$ cat src/rtl/trap_ctrl_pkg.sv
// Shared definitions for the machine-mode trap sequencer.
// Cause codes, mstatus field positions, privilege levels, FSM states.
package trap_ctrl_pkg;

    localparam logic [3:0] CAUSE_FETCH_MIS = 4'd0;
    localparam logic [3:0] CAUSE_ILLEGAL   = 4'd2;
    localparam logic [3:0] CAUSE_BREAK     = 4'd3;
    localparam logic [3:0] CAUSE_LD_MIS    = 4'd4;
    localparam logic [3:0] CAUSE_ST_MIS    = 4'd6;
    localparam logic [3:0] CAUSE_ECALL_U   = 4'd8;

    localparam int MS_MIE   = 3;
    localparam int MS_MPIE  = 7;
    localparam int MS_MPP_L = 11;
    localparam int MS_MPP_H = 12;

    localparam logic [1:0] PRIV_U = 2'b00;
    localparam logic [1:0] PRIV_M = 2'b11;

    typedef enum logic [1:0] {
        ST_IDLE,
        ST_ENTER,
        ST_REDIRECT,
        ST_RETURN
    } state_e;

endpackage

$ cat src/rtl/trap_ctrl_prio.sv
// Combinational exception priority encoder.
// Picks the highest-priority exception source and its cause/tval.
module trap_prio_enc
    import trap_ctrl_pkg::*;
#(
    parameter int XLEN = 64
) (
    input  logic [1:0]      i_priv,
    input  logic [XLEN-1:0] i_pc,
    input  logic            i_exc_en,
    input  logic [3:0]      i_exc_code,
    input  logic [XLEN-1:0] i_exc_val,
    input  logic            i_fetch_mis,
    input  logic            i_illegal,
    input  logic [31:0]     i_instr_bits,
    input  logic            i_ebreak,
    input  logic            i_ecall,
    input  logic            i_mret,
    input  logic            i_ld_mis,
    input  logic            i_st_mis,
    input  logic [XLEN-1:0] i_mem_addr,
    output logic            o_valid,
    output logic [3:0]      o_cause,
    output logic [XLEN-1:0] o_tval
);

    logic [XLEN-1:0] w_instr_ext;

    assign w_instr_ext = {{(XLEN-32){1'b0}}, i_instr_bits};

    always_comb begin
        o_valid = 1'b1;
        o_cause = '0;
        o_tval  = '0;
        if (i_fetch_mis) begin
            o_cause = CAUSE_FETCH_MIS;
            o_tval  = i_pc;
        end else if (i_illegal) begin
            o_cause = CAUSE_ILLEGAL;
            o_tval  = w_instr_ext;
        end else if (i_exc_en) begin
            o_cause = i_exc_code;
            o_tval  = i_exc_val;
        end else if (i_mret && (i_priv != PRIV_M)) begin
            // MRET below M-mode is an illegal instruction
            o_cause = CAUSE_ILLEGAL;
            o_tval  = w_instr_ext;
        end else if (i_ebreak) begin
            o_cause = CAUSE_BREAK;
            o_tval  = i_pc;
        end else if (i_ecall) begin
            o_cause = CAUSE_ECALL_U + {2'b00, i_priv};
        end else if (i_ld_mis) begin
            o_cause = CAUSE_LD_MIS;
            o_tval  = i_mem_addr;
        end else if (i_st_mis) begin
            o_cause = CAUSE_ST_MIS;
            o_tval  = i_mem_addr;
        end else begin
            o_valid = 1'b0;
        end
    end

endmodule

$ cat src/rtl/trap_ctrl.sv
// Machine-mode trap sequencer: entry/return FSM, CSR update values,
// PC redirect and current privilege level.
module trap_ctrl
    import trap_ctrl_pkg::*;
#(
    parameter int         XLEN       = 64,
    parameter logic [1:0] RESET_PRIV = 2'b11
) (
    input  logic            clk,
    input  logic            rst,
    input  logic            instr_valid,
    input  logic [XLEN-1:0] pc_addr,
    input  logic            exc_en,
    input  logic [3:0]      exc_code,
    input  logic [XLEN-1:0] exc_val,
    input  logic            fetch_misaligned,
    input  logic            illegal_instr,
    input  logic [31:0]     instr_bits,
    input  logic            is_ebreak,
    input  logic            is_ecall,
    input  logic            is_mret,
    input  logic            ld_misaligned,
    input  logic            st_misaligned,
    input  logic [XLEN-1:0] mem_addr,
    input  logic [XLEN-1:0] mstatus_current,
    input  logic [XLEN-1:0] mtvec_trap,
    input  logic [XLEN-1:0] mepc_current,
    input  logic [XLEN-1:0] mcause_current,
    input  logic [XLEN-1:0] mtval_current,
    output logic            trap_taken,
    output logic            trap_done,
    output logic [XLEN-1:0] mepc_next,
    output logic [XLEN-1:0] mcause_next,
    output logic [XLEN-1:0] mtval_next,
    output logic [XLEN-1:0] mstatus_next,
    output logic            pc_redirect_en,
    output logic [XLEN-1:0] pc_redirect,
    output logic            flush,
    output logic            busy,
    output logic [1:0]      priv_lvl
);

    localparam logic [XLEN-1:0] ALIGN_MASK = {{(XLEN-2){1'b1}}, 2'b00};

    state_e          r_state;
    state_e          w_state_nxt;
    logic [1:0]      r_priv;
    logic [XLEN-1:0] r_pc;
    logic [3:0]      r_cause;
    logic [XLEN-1:0] r_tval;

    logic            w_sample;
    logic            w_exc;
    logic [3:0]      w_cause;
    logic [XLEN-1:0] w_tval;
    logic            w_take_exc;
    logic            w_take_ret;
    logic [1:0]      w_mpp;

    trap_prio_enc #(.XLEN(XLEN)) u_prio (
        .i_priv       (r_priv),
        .i_pc         (pc_addr),
        .i_exc_en     (exc_en),
        .i_exc_code   (exc_code),
        .i_exc_val    (exc_val),
        .i_fetch_mis  (fetch_misaligned),
        .i_illegal    (illegal_instr),
        .i_instr_bits (instr_bits),
        .i_ebreak     (is_ebreak),
        .i_ecall      (is_ecall),
        .i_mret       (is_mret),
        .i_ld_mis     (ld_misaligned),
        .i_st_mis     (st_misaligned),
        .i_mem_addr   (mem_addr),
        .o_valid      (w_exc),
        .o_cause      (w_cause),
        .o_tval       (w_tval)
    );

    assign w_sample   = instr_valid && (r_state == ST_IDLE);
    assign w_take_exc = w_sample && w_exc;
    assign w_take_ret = w_sample && !w_exc && is_mret && (r_priv == PRIV_M);
    assign w_mpp      = mstatus_current[MS_MPP_H:MS_MPP_L];
    assign priv_lvl   = r_priv;

    always_ff @(posedge clk or negedge rst) begin
        if (!rst) begin
            r_state <= ST_IDLE;
            r_priv  <= RESET_PRIV;
            r_pc    <= '0;
            r_cause <= '0;
            r_tval  <= '0;
        end else begin
            r_state <= w_state_nxt;
            if (w_take_exc) begin
                r_pc    <= pc_addr;
                r_cause <= w_cause;
                r_tval  <= w_tval;
            end
            if (r_state == ST_ENTER) begin
                r_priv <= PRIV_M;
            end else if (r_state == ST_RETURN) begin
                // reserved MPP encoding falls back to U
                r_priv <= (w_mpp == 2'b10) ? PRIV_U : w_mpp;
            end
        end
    end

    always_comb begin
        w_state_nxt    = ST_IDLE;
        trap_taken     = 1'b0;
        trap_done      = 1'b0;
        flush          = 1'b0;
        busy           = 1'b0;
        pc_redirect_en = 1'b0;
        pc_redirect    = '0;
        mepc_next      = '0;
        mcause_next    = '0;
        mtval_next     = '0;
        mstatus_next   = '0;
        unique case (r_state)
            ST_IDLE: begin
                if (w_take_exc) begin
                    w_state_nxt = ST_ENTER;
                end else if (w_take_ret) begin
                    w_state_nxt = ST_RETURN;
                end
            end
            ST_ENTER: begin
                w_state_nxt  = ST_REDIRECT;
                trap_taken   = 1'b1;
                flush        = 1'b1;
                busy         = 1'b1;
                mepc_next    = r_pc & ALIGN_MASK;
                mcause_next  = {{(XLEN-4){1'b0}}, r_cause};
                mtval_next   = r_tval;
                mstatus_next = mstatus_current;
                mstatus_next[MS_MPIE] = mstatus_current[MS_MIE];
                mstatus_next[MS_MIE]  = 1'b0;
                mstatus_next[MS_MPP_H:MS_MPP_L] = r_priv;
            end
            ST_REDIRECT: begin
                busy           = 1'b1;
                pc_redirect_en = 1'b1;
                pc_redirect    = mtvec_trap & ALIGN_MASK;
            end
            ST_RETURN: begin
                trap_done      = 1'b1;
                flush          = 1'b1;
                busy           = 1'b1;
                pc_redirect_en = 1'b1;
                pc_redirect    = mepc_current & ALIGN_MASK;
                mepc_next      = mepc_current;
                mcause_next    = mcause_current;
                mtval_next     = mtval_current;
                mstatus_next   = mstatus_current;
                mstatus_next[MS_MIE]  = mstatus_current[MS_MPIE];
                mstatus_next[MS_MPIE] = 1'b1;
                mstatus_next[MS_MPP_H:MS_MPP_L] = PRIV_U;
            end
            default: w_state_nxt = ST_IDLE;
        endcase
    end

endmodule
$ cat config.mk
export PLATFORM = asap7
export DESIGN_NAME = trap_ctrl
export DESIGN_NICKNAME = d
export VERILOG_FILES = /design/src/rtl/trap_ctrl_pkg.sv /design/src/rtl/trap_ctrl_prio.sv /design/src/rtl/trap_ctrl.sv
export SDC_FILE = /design/constraint.sdc
export NUM_CORES = 1
export LEC_CHECK = 0
export BUFFER_PORTS_ARGS = -buffer_cell BUFx4_ASAP7_75t_R
export CAP_MARGIN = 20
export CORE_AREA = 2.5 2.5 27.4 27.6
export CORNER = TC
export CTS_CLUSTER_DIAMETER = 30
export CTS_CLUSTER_SIZE = 28
export DETAILED_ROUTE_END_ITERATION = 7
export DIE_AREA = 0 0 29.9 30.1
export HOLD_SLACK_MARGIN = 12.0
export SLEW_MARGIN = 20
export SYNTH_ARGS = -nofsm -noshare
export SYNTH_HDL_FRONTEND = slang
export SYNTH_SLANG_ARGS = --single-unit
$ cat constraint.sdc
# times in ps, capacitances in fF
create_clock -name clk -period 740 [get_ports clk]
set_input_delay 111 -clock clk [delete_from_list [all_inputs] [get_ports clk]]
set_output_delay 111 -clock clk [all_outputs]
set_load 5 [all_outputs]
**Word level (Yosys, flattened, before mapping)**

Index checks and enable logic that the tools add are counted.

- Bits in writable memories: 0
- Memories: 0
- Flip-flop bits (word level): 136
- Input bits: 559
- Memory bits (read-only): 0
- Logic and storage cells: 64
- Latch bits: 0

- Reduce and logical (&&, ||, !) cells: 12
- Order comparisons: 0
- $add $sub $neg: 1
- Equality and inequality tests: 6
- Shifts and indexed selects: 0
- Mux-type cells: 40
- Bitwise operators: 0
- Div/mod/pow operators: 0
- Multipliers: 0

Operators by type and width:

| cell | number |
|---|---|
| $pmux 64 s2 | 5 |
| $mux 64 | 8 |
| $mux 4 | 7 |
| $mux 1 | 13 |
| $mux 2 | 5 |
| $eq 2x2->1 const B | 4 |
| $logic_and 1x1->1 | 6 |
| $add 4x2->4 const A | 1 |
| $pmux 2 s2 | 1 |
| $reduce_or 2->1 | 2 |
| $mux 3 | 1 |
| $reduce_or 3->1 | 1 |
| $eq 2x1->1 const B | 1 |
| $logic_not 2->1 | 1 |
| $ne 2x2->1 const B | 1 |
| $reduce_bool 2->1 | 1 |
| $logic_not 1->1 | 1 |

**Logic depth before layout (Yosys ltp)**

Gate-level depths: netlist (run 1).

- Depth after elaboration: 15
- Depth in mapped cells: 8
- Gate-level depth less buffers: 5

**Hierarchy**

Synthesis (run 1) repeated with hierarchy kept, for this count alone.

- Cells, all modules: 1,599
- Area, all modules: 193.943 µm²

Modules (own cells, without submodules):

| module | instances | seq. area each (µm²) | cells an instance | area each (µm²) |
|---|---|---|---|---|
| trap_ctrl | 1 | 50.797 | 1,226 | 148.760 |
| trap_prio_enc | 1 | 0.000 | 373 | 45.183 |

**Least setup slack after synthesis (run 1)**

No wires, ideal clock.

- Path kind: input port to flip-flop
- Start point: input illegal_instr
- End point: register r_cause[3]
- Buffers on the path: 3
- Data required time: 719.7 ps
- Cell stages on the path: 7
- Arrival: 319.6 ps
- Setup slack: 400.1 ps
- Path through: BUFx3 -> OR4x1 -> OR4x2 -> NAND2x2 -> BUFx4f -> BUFx3 -> AO22x1

- Longest elaborated chain between the ends: 3
- Elaborated cells on any way between the ends: 5

RTL lines:

| item | line | RTL |
|---|---|---|
| start, declared | trap_ctrl.sv:17 | `input logic illegal_instr,` |
| $mux 1 | trap_ctrl_prio.sv:38 | `end else if (i_illegal) begin` |
| $mux 1 | trap_ctrl_prio.sv:35 | `if (i_fetch_mis) begin` |
| $logic_and 1x1->1 | trap_ctrl.sv:81 | `assign w_take_exc = w_sample && w_exc;` |
| end signal, assigned | trap_ctrl.sv:97 | `r_cause <= w_cause;` |
| end, declared | trap_ctrl.sv:49 | `logic [3:0] r_cause;` |

Several ways; a longest one is shown, not always the timed one.
A chain may end at the register's enable or synchronous reset.

**Worst setup path after layout (run 1)**

- Start point: register r_state[0]
- End point: output mtval_next[25]

- Longest elaborated chain between the ends: 2
- Elaborated cells on any way between the ends: 3

RTL lines:

| item | line | RTL |
|---|---|---|
| start, declared | trap_ctrl.sv:45 | `state_e r_state;` |
| start signal, assigned | trap_ctrl.sv:94 | `r_state <= w_state_nxt;` |
| $eq 2x2->1 or $eq 2x1->1 (tied branches) | trap_ctrl.sv:121 | `unique case (r_state)` |
| $pmux 64 s2 (*) | trap_ctrl.sv:121 |  |
| end, declared | trap_ctrl.sv:34 | `output logic [XLEN-1:0] mtval_next,` |

Mark *: on every way between the ends. The rest lies on a longest branch, timed or not.

==> flow_summary.toml, run 1 <==
[setup_path]
worstSetupEndpointType = "primary output"
cp_num_buf_inv = 5
ff2ff_path_depth = 6
cpPeakStageDelay_ps = 59
startpoint_type = "flop"
path_cells = "BUFx3 -> INVx4 -> BUFx10 -> BUFx24 -> AND2x2 -> BUFx4"
worst_path_max_delay_cell = "DFFASRHQNx1"
path_class = "reg -> out"
cp_max_fo = 96
critPathTopFamily = "buffers and inverters"
r2r_start = "priv_lvl[0]"
startpoint = "r_state[0]"
reg2reg_to = "r_tval[34]"
required_ps = 629
arrival_ps = 520
r2r_setup_slack_ps = 235

[sta]
rsz0062_at_grt = "false"
finalHoldViolations = 0
tightest_slew_ps = 246
fin_crit_sh_pct = 85.3
max_slew_margin_pct = 23.1
finalMaxSlewViolations = 0
setup_tns_ps = 0
fin_crit_ps = 631
layout_setup_ws_ps = 109
fmax_mhz = 1580
setup_viol = 0
fin_skew_ps = 6.92

[route]
vias_per_cell = 7.28
drc = 0
drt_wl_total_mm = 10.2
vias = 19800
detail_route.wl_per_cell_um = 3.74
final_antenna_net_count = 0
drt_iter0_markers = 640
dr.pass1.iters = 5

[floorplanning]
placementRows = 92
core-area_um2 = 617
pin_count = 886
initial_core_util_pct = 29.6
fp.dieW_um = 29.9
dieArea_um2 = 900
die_h_um = 30.1

[status]
outcome = "finished clean"

[placement]
pre_cts_ws_ps = 201
dp_hpwl_mm = 8.46
gp_congestion = 0.607
dp_cells = 2681
portBuffers = 881

[synthesis]
synth_compound_area_share_pct = 30.5
syn_area_per_cell_um2 = 0.112
ys_ff_latch = 134
synthXorXnorAreaFrac_pct = 0
synthSimpleGateAreaFrac_pct = 31.4
synth_comb_area_leader = "simple AND/OR/NAND/NOR gates"
syn_inst = 1627
ys_seq_area_share_pct = 27.8
async_reset_ff_share_pct = 100
synth_area_um2 = 183
synthFlopType = "DFFASRHQNx1"
synthAdderAreaFrac_pct = 0
synthDistinctLibCells = 32
synth_warnings = 1

[clocking]
hold_buffers = 0
cts_setup_buffers = 0
cts-buffers-inserted = 17
cts_tree = "built"
cts.sink_count = 134
cts_root_buffer = "BUFx8"
worstSkewPairLatency_ps = 81
ctsResizeCount = 0
cts_buffer_depth = 2
clk_pin_slew_ps = 14
htree_num_levels = 4

[layout]
fin_cells = 2716
area_growth_pct = 54.4
drive_above_1_share_pct = 62.8
final_core_util_pct = 45.7
n_antenna_cell = 0
final_net_count = 3078
final_common_cell = "BUFx4"
layout_common_cells = "BUFx4, AND2x2, AO21x1"

[flow_run]
max_cap_viol_count = 0

[worst_hold_path]
hold_path_class = "in -> async"

[pwr]
p_per_area_nw_per_um2 = 8760
p_leak_nw = 278
peakVddDrop_mv = 2.27

[grt]
grt_pass1_wl_mm = 13.5
grt.total_usage_pct = 12.9
grt_pass1_vias = 17900
grt_max_degree = 115
gr-total-overflow = 0
## cells in the mapped netlist, types with 3 or more instances
cell / count / area, um^2
OA21x2: 56 / 5.72
BUFx6f: 3 / 0.437
OA22x2: 26 / 3.79
AO32x1: 54 / 6.30
AO22x2: 3 / 0.437
OA211x2: 5 / 0.583
INVx1: 139 / 6.08
BUFx2: 137 / 9.99
AO21x1: 293 / 25.6
AO22x1: 5 / 0.656
AO21x2: 17 / 1.74
DFFASRHQNx1: 134 / 50.8
NAND2x1: 7 / 0.612
OR3x1: 4 / 0.350
BUFx3: 23 / 2.01
AND3x1: 93 / 8.14
AND2x2: 539 / 47.2
AO221x1: 72 / 10.5
## metal layers
metal / global-route usage (%) / routed length (um)
M2: 23.4 / 3020
M3: 21.4 / 3890
M4: 9.52 / 1790
M5: 10.7 / 1450
M6: 0.00671 / 4
M7: 0 / 6
## through the flow
| step | power, mW | area (um^2) | hold slack (ps) |
|---|---|---|---|
| finish | 2.47 | 282 | 55.3 |
| detailed placement | 2.17 | 274 | 69.3 |
| global route | 2.56 | 282 | 55.8 |
| floorplan | 1.68 | 189 | 67.5 |
| global placement | 2.16 | 274 | 69.7 |
| CTS | 2.47 | 281 | 58.8 |
## power breakdown
part / internal, mW / total (mW) / leakage, nW / switching, mW
clock network: 0.193 / 0.299 / 11.2 / 0.106
logic: 0.886 / 1.77 / 243 / 0.887
registers: 0.367 / 0.400 / 23.3 / 0.0327
## flip-flops by register name, indices dropped and copies added (netlist names)
name	flops
priv_lvl	2
r_cause	4
r_pc	62
r_state	2
r_tval	64
## layout make-up
type | count | area [um^2]
Clock buffer | 24 | 6.65
Inverter | 139 | 6.18
Sequential cell | 134 | 50.8
Clock inverter | 8 | 0.700
Tie cell | 136 | 5.95
Fill cell | 3283 | 335
Multi-Input combinational cell | 1188 | 113
Tap cell | 184 | 5.37
Timing Repair Buffer | 903 | 93.3
## worst max-delay path by stage
stage	endpoint	slack (ps)	depth (start not counted)
final	mtval_next[25]	109	6
after global routing	mcause_next[32]	96	5
after CTS	mcause_next[27]	123	5
after detailed placement	r_tval[19]	201	7
after global placement	r_tval[20]	206	7
after floorplan	r_cause[3]	400	7
## kinds of logic (layout without fill, tap and decap cells)
kind of cell,count (synthesis),after routing
simple gates,654,654
compound gates,534,534
buf+inv,303,1074
flops,134,134
other cells,2,136
(Power assumes the default switching activity.)
==> inputs of run 2 (changes only) <==
--- a/config.mk
+++ b/config.mk
@@ -14,6 +14,7 @@
 export DETAILED_ROUTE_END_ITERATION = 7
 export DIE_AREA = 0 0 29.9 30.1
 export HOLD_SLACK_MARGIN = 12.0
+export RECOVER_POWER = 50
 export SLEW_MARGIN = 20
 export SYNTH_ARGS = -nofsm -noshare
 export SYNTH_HDL_FRONTEND = slang
==> run 2 against run 1 <==
Effect of this change: the run now ends with slew limit unresolved; worst setup slack got worse by 21 ps; design area down 0.14%; final cell count is the same; register-to-register slack lost 120 ps; critical endpoint unchanged; highest routed layer unchanged.
==> flow_summary.toml, run 2 (same netlist as run 1, synthesis figures left out) <==
[status]
outcome = "finished, violations left"
violations = "slew limit"

[grt]
grt_max_degree = 115
grt.total_usage_pct = 12.9
gr-total-overflow = 0
grt_pass1_wl_mm = 13.5
grt_pass1_vias = 17900

[layout]
fin_area_um2 = 282
final_net_count = 3078
fillerInstances = 3287
top_register = "r_tval"
drive_above_1_share_pct = 62.6
n_antenna_cell = 0
largest_reg_flops = 64
final_core_util_pct = 45.7
final_common_cell = "BUFx4"
reg_top3 = "r_tval x64, r_pc x62, r_cause x4"
area_growth_pct = 54.2
layout_common_cells = "BUFx4, AND2x2, AO21x1"

[sta]
setup_viol = 0
tightest_slew_ps = 387
fin_skew_ps = 6.34
finalMaxSlewViolations = 76
rsz0062_at_grt = "false"
fin_crit_ps = 653
finalHoldViolations = 0
fin_crit_sh_pct = 88.2
setup_tns_ps = 0
max_slew_margin_pct = -21.0
fmax_mhz = 1530

[setup_path]
r2r_setup_slack_ps = 114
required_ps = 629
worstSetupEndpointType = "primary output"
path_class = "reg -> out"
cp_max_fo = 96
ff2ff_path_depth = 5
startpoint = "r_state[0]"
startpoint_type = "flop"
reg2reg_to = "r_tval[42]"
arrival_ps = 542
r2r_start = "priv_lvl[0]"
crit_end = "mtval_next[25]"

[placement]
place_area_um2 = 274
portBuffers = 881
dp_hpwl_mm = 8.46
gp_congestion = 0.607

[floorplanning]
fp.dieW_um = 29.9
placementRows = 92
die_h_um = 30.1
dieArea_um2 = 900
initial_core_util_pct = 29.6
pin_count = 886
core-area_um2 = 617

[clocking]
htree_num_levels = 4
worstSkewPairLatency_ps = 81
clk_pin_slew_ps = 14
cts-buffers-inserted = 17
cts_tree = "built"
ctsResizeCount = 0
cts.sink_count = 134
hold_buffers = 0
cts_root_buffer = "BUFx8"
cts_buffer_depth = 2
cts_setup_buffers = 0

[route]
detail_route.wl_per_cell_um = 3.75
vias = 19700
drt_iter0_markers = 637
final_antenna_net_count = 0
dr.pass1.iters = 4
drt_wl_total_mm = 10.2
drc = 0
vias_per_cell = 7.26

[pwr]
fin_total_pwr_mw = 2.47
p_per_area_nw_per_um2 = 8770
peakVddDrop_mv = 2.28
p_leak_nw = 277

[worst_hold_path]
hold_path_class = "in -> reg"
hold_path_depth = 2

[flow_run]
max_cap_viol_count = 0
-- run 2: critical path, stage by stage, from the launching register on --
cell and delay [ps]:
DFFASRHQNx1 58, BUFx2 66, INVx4 69, BUFx10 60, BUFx24 37, AND2x2 53, BUFx4 32
-- run 2: final cells by class --
cell class	count	area (um^2)	area share [%]
repair buffers	903	93.0	33.0
well taps	184	5.37	1.90
multi-input cells	1188	113	40.1
tie cells	136	5.95	2.11
clock buffers	24	6.65	2.36
clock inverters	8	0.700	0.248
flip-flops and latches	134	50.8	18.0
inverters	139	6.18	2.19
-- run 2: how the worst min path moves through the flow --
| stage | start | endpoint | slack [ps] |
|---|---|---|---|
| final | pc_addr[13] | r_pc[13] | 64 |
| after global routing | pc_addr[13] | r_pc[13] | 59 |
| after CTS | pc_addr[13] | r_pc[13] | 59 |
| after detailed placement | r_pc[3] | r_pc[3] | 69 |
| after global placement | r_pc[6] | r_pc[6] | 70 |
| after floorplan | r_pc[10] | r_pc[10] | 67 |
-- run 2: per-layer routing --
| layer | vias up | global-route usage [%] | wire [um] |
|---|---|---|---|
| M1 | 7175 | - | - |
| M2 | 10000 | 23.4 | 3070 |
| M3 | 1878 | 21.4 | 3880 |
| M4 | 615 | 9.52 | 1760 |
| M5 | 8 | 10.7 | 1450 |
| M6 | 4 | 0.00671 | 2 |
| M7 | - | 0 | 5 |
-- run 2: through the flow --
step,hold slack (ps),worst slack [ps],std cells
finish,64.4,87.4,2716
global route,59.0,64.6,2716
global placement,69.7,206,2681
detailed placement,69.3,201,2681
CTS,58.8,123,2713
floorplan,67.5,400,1761
-- run 2: report_power, final --
part           internal (mW)  switching [mW]  leakage, nW  total [mW]
combinational          0.886           0.886          243        1.77
sequential             0.367          0.0327         23.3       0.400
clock                  0.193           0.107         11.2       0.300
==> inputs of run 3 (changes only) <==
--- a/config.mk
+++ b/config.mk
@@ -18,4 +18,6 @@
 export SLEW_MARGIN = 20
 export SYNTH_ARGS = -nofsm -noshare
 export SYNTH_HDL_FRONTEND = slang
+export SYNTH_HIERARCHICAL = 1
+export SYNTH_MINIMUM_KEEP_SIZE = 0
 export SYNTH_SLANG_ARGS = --single-unit
==> run 3 against run 2 <==
Effect of this change: the flow finishes with violations (capacitance limit, slew limit); sequential cell count unchanged; die area stayed put; area after synthesis increased by 6.1%; worst setup slack lost 4.3 ps; total power fell by 50%; clock power down 3%; core utilization grew 1.5 points; combinational power is 63% lower; register-to-register slack worse by 31 ps; fmax down 0.65%; hold slack worse by 39 ps; sequential power is 24% lower.
==> flow_summary.toml, run 3 <==
[sta]
fmax_mhz = 1520
setup_viol = 0
finalMaxSlewViolations = 149
rsz0062_at_grt = "false"
fin_skew_ps = 5.53
finalHoldViolations = 0
tightest_slew_ps = 390
fin_crit_ps = 657
max_slew_margin_pct = -21.9
setup_tns_ps = 0
fin_crit_sh_pct = 88.8

[route]
drt_iter0_markers = 414
final_antenna_net_count = 0
drt_wl_total_mm = 10.5
dr.pass1.iters = 4
vias_per_cell = 7.36
wl_m2_mm = 3.22
drc = 0
m4WireLength_mm = 1.94
detail_route.wl_per_cell_um = 3.89
dr_wl_m3_mm = 4.02
vias = 19900

[setup_path]
crit_end = "r_pc[51]"
required_ps = 813
worst-path-stages = 10
startpoint_type = "flop"
worst_path_max_delay_cell = "NAND2x1"
ff2ff_path_depth = 10
worstSetupEndpointType = "flop"
r2r_setup_slack_ps = 83
path_cells = "INVx1 -> NAND2x1 -> AO21x1 -> OR5x1 -> AND4x1 -> BUFx2 -> BUFx24 -> BUFx24 -> NOR2x1 -> AO21x1"
arrival_ps = 730
cp_max_fo = 70
cpPeakStageDelay_ps = 163
startpoint = "priv_lvl[1]"
r2r_start = "priv_lvl[1]"
reg2reg_to = "r_pc[51]"
critPathTopFamily = "simple AND/OR/NAND/NOR gates"
cp_num_buf_inv = 4
path_class = "reg -> reg"

[layout]
top_register = "r_tval"
fillerInstances = 3309
reg_top3 = "r_tval x64, r_pc x62, r_cause x4"
drive_above_1_share_pct = 61.7
seqCellArea_um2 = 50.8
final_core_util_pct = 47.2
layout_common_cells = "BUFx4, AND2x2, NOR2x1"
multiInputGateArea_um2 = 126
largest_reg_flops = 64
fin_cells = 2701
area_growth_pct = 50.1
final_net_count = 3063
n_antenna_cell = 0
final_common_cell = "BUFx4"

[synthesis]
synth_top_area_share_pct = 26.2
yosys.cell_count.top_type = "AND2x2"
synth_common_cells = "AND2x2, NOR2x1, AO21x1"
async_reset_ff_share_pct = 100
synthFlopType = "DFFASRHQNx1"
synth_warnings = 33
ys_ff_latch = 134
synthDistinctLibCells = 38
syn_inst = 1599
yosysTopAreaCell = "DFFASRHQNx1"
ys_seq_area_share_pct = 26.2
syn_area_per_cell_um2 = 0.121
synth.area.top_cells = "DFFASRHQNx1, AND2x2, NOR2x1"
synth_area_um2 = 194

[worst_hold_path]
hold_path_class = "in -> async"

[placement]
gp_congestion = 0.602
dp_cells = 2659
dp_hpwl_mm = 8.57
portBuffers = 881

[floorplanning]
fp.dieW_um = 29.9
initial_core_util_pct = 31.4
die_h_um = 30.1
core-area_um2 = 617
pin_count = 886
dieArea_um2 = 900
placementRows = 92

[grt]
gr-total-overflow = 0
grt_pass1_vias = 17900
grt.total_usage_pct = 13.4
grt_max_degree = 112
grt_pass1_wl_mm = 13.9

[clocking]
cts_tree = "built"
cts_setup_buffers = 0
cts.sink_count = 134
worstSkewPairLatency_ps = 81
ctsResizeCount = 0
hold_buffers = 0
cts_root_buffer = "BUFx8"
cts-buffers-inserted = 17
cts_buffer_depth = 2
clk_pin_slew_ps = 14
htree_num_levels = 4

[pwr]
peakVddDrop_mv = 1.71
p_leak_nw = 286
p_per_area_nw_per_um2 = 4280

[flow_run]
max_cap_viol_count = 1

[status]
violations = "capacitance limit, slew limit"
outcome = "finished, violations left"
[run 3: cell count changes after synthesis, sizes merged, moves of 29 or more]
cell / change
AND3: -61
INV: -124
AO32: -47
AO21: -78
AND2: -158
AOI22: +32
AO221: -44
AOI211: +33
OA211: +29
OAI21: +63
NOR2: +256
OA21: +78
AND4: +31
[run 3: layout make-up]
type | instances | area share, %
multi-input combinational | 1287 | 43.1
timing repair buffer | 913 | 32.7
sequential | 134 | 17.4
tie | 136 | 2.04
clock buffer | 18 | 1.89
tap | 184 | 1.84
clock inverter | 14 | 0.711
inverter | 15 | 0.290
[run 3: worst min path at each step]
stage	start	to	slack [ps]	cells after the start
finish	rst	r_pc[38]	26	1
detailed placement	r_tval[30]	r_tval[30]	78	2
global route	rst	r_pc[39]	18	1
global placement	r_tval[34]	r_tval[34]	78	2
floorplan	r_cause[0]	r_cause[0]	74	2
CTS	pc_addr[32]	r_pc[32]	50	2
[run 3: kinds of logic after synthesis]
logic type	after synthesis	synth area share, %
flip-flops	134	26.2
other	2	0.0451
buffers and inverters	176	9.00
AO/OA/AOI/OAI	568	31.8
AND/OR/NAND/NOR	719	33.0
[run 3: metal layers]
layer | vias to the layer above | share of wire, % | global-route usage [%]
M3 | 1732 | 38 | 21.9
M4 | 578 | 19 | 12.2
M6 | 0 | 0 | 0
M7 | - | 0 | 0
M1 | 7148 | - | -
M2 | 10400 | 31 | 23.8
M5 | 0 | 13 | 9.52
[run 3: stage by stage]
stage          power (mW)  setup slack (ps)  hold WS, ps  cell area [um^2]
2_1_floorplan       0.741               377         74.5               200
3_3_place_gp        0.948               222         77.6               281
3_5_place_dp        0.953               214         77.9               282
4_1_cts              1.25               122         49.8               289
5_1_grt              1.29              66.5         17.6               291
6_report             1.25              83.1         25.7               291
[run 3: worst register-to-register path, stage by stage, from the launching register on]
cell and delay [ps]:
DFFASRHQNx1 53, INVx1 32, NAND2x1 166, AO21x1 50
OR5x1 35, AND4x1 42, BUFx2 89, BUFx24 66
BUFx24 47, NOR2x1 43, AO21x1 25
[run 3: power by group]
part | leakage, nW | switching (mW) | total [mW] | internal [mW]
Sequential | 22.6 | 0.0505 | 0.305 | 0.254
Clock | 10.5 | 0.121 | 0.291 | 0.170
Combinational | 253 | 0.325 | 0.649 | 0.323
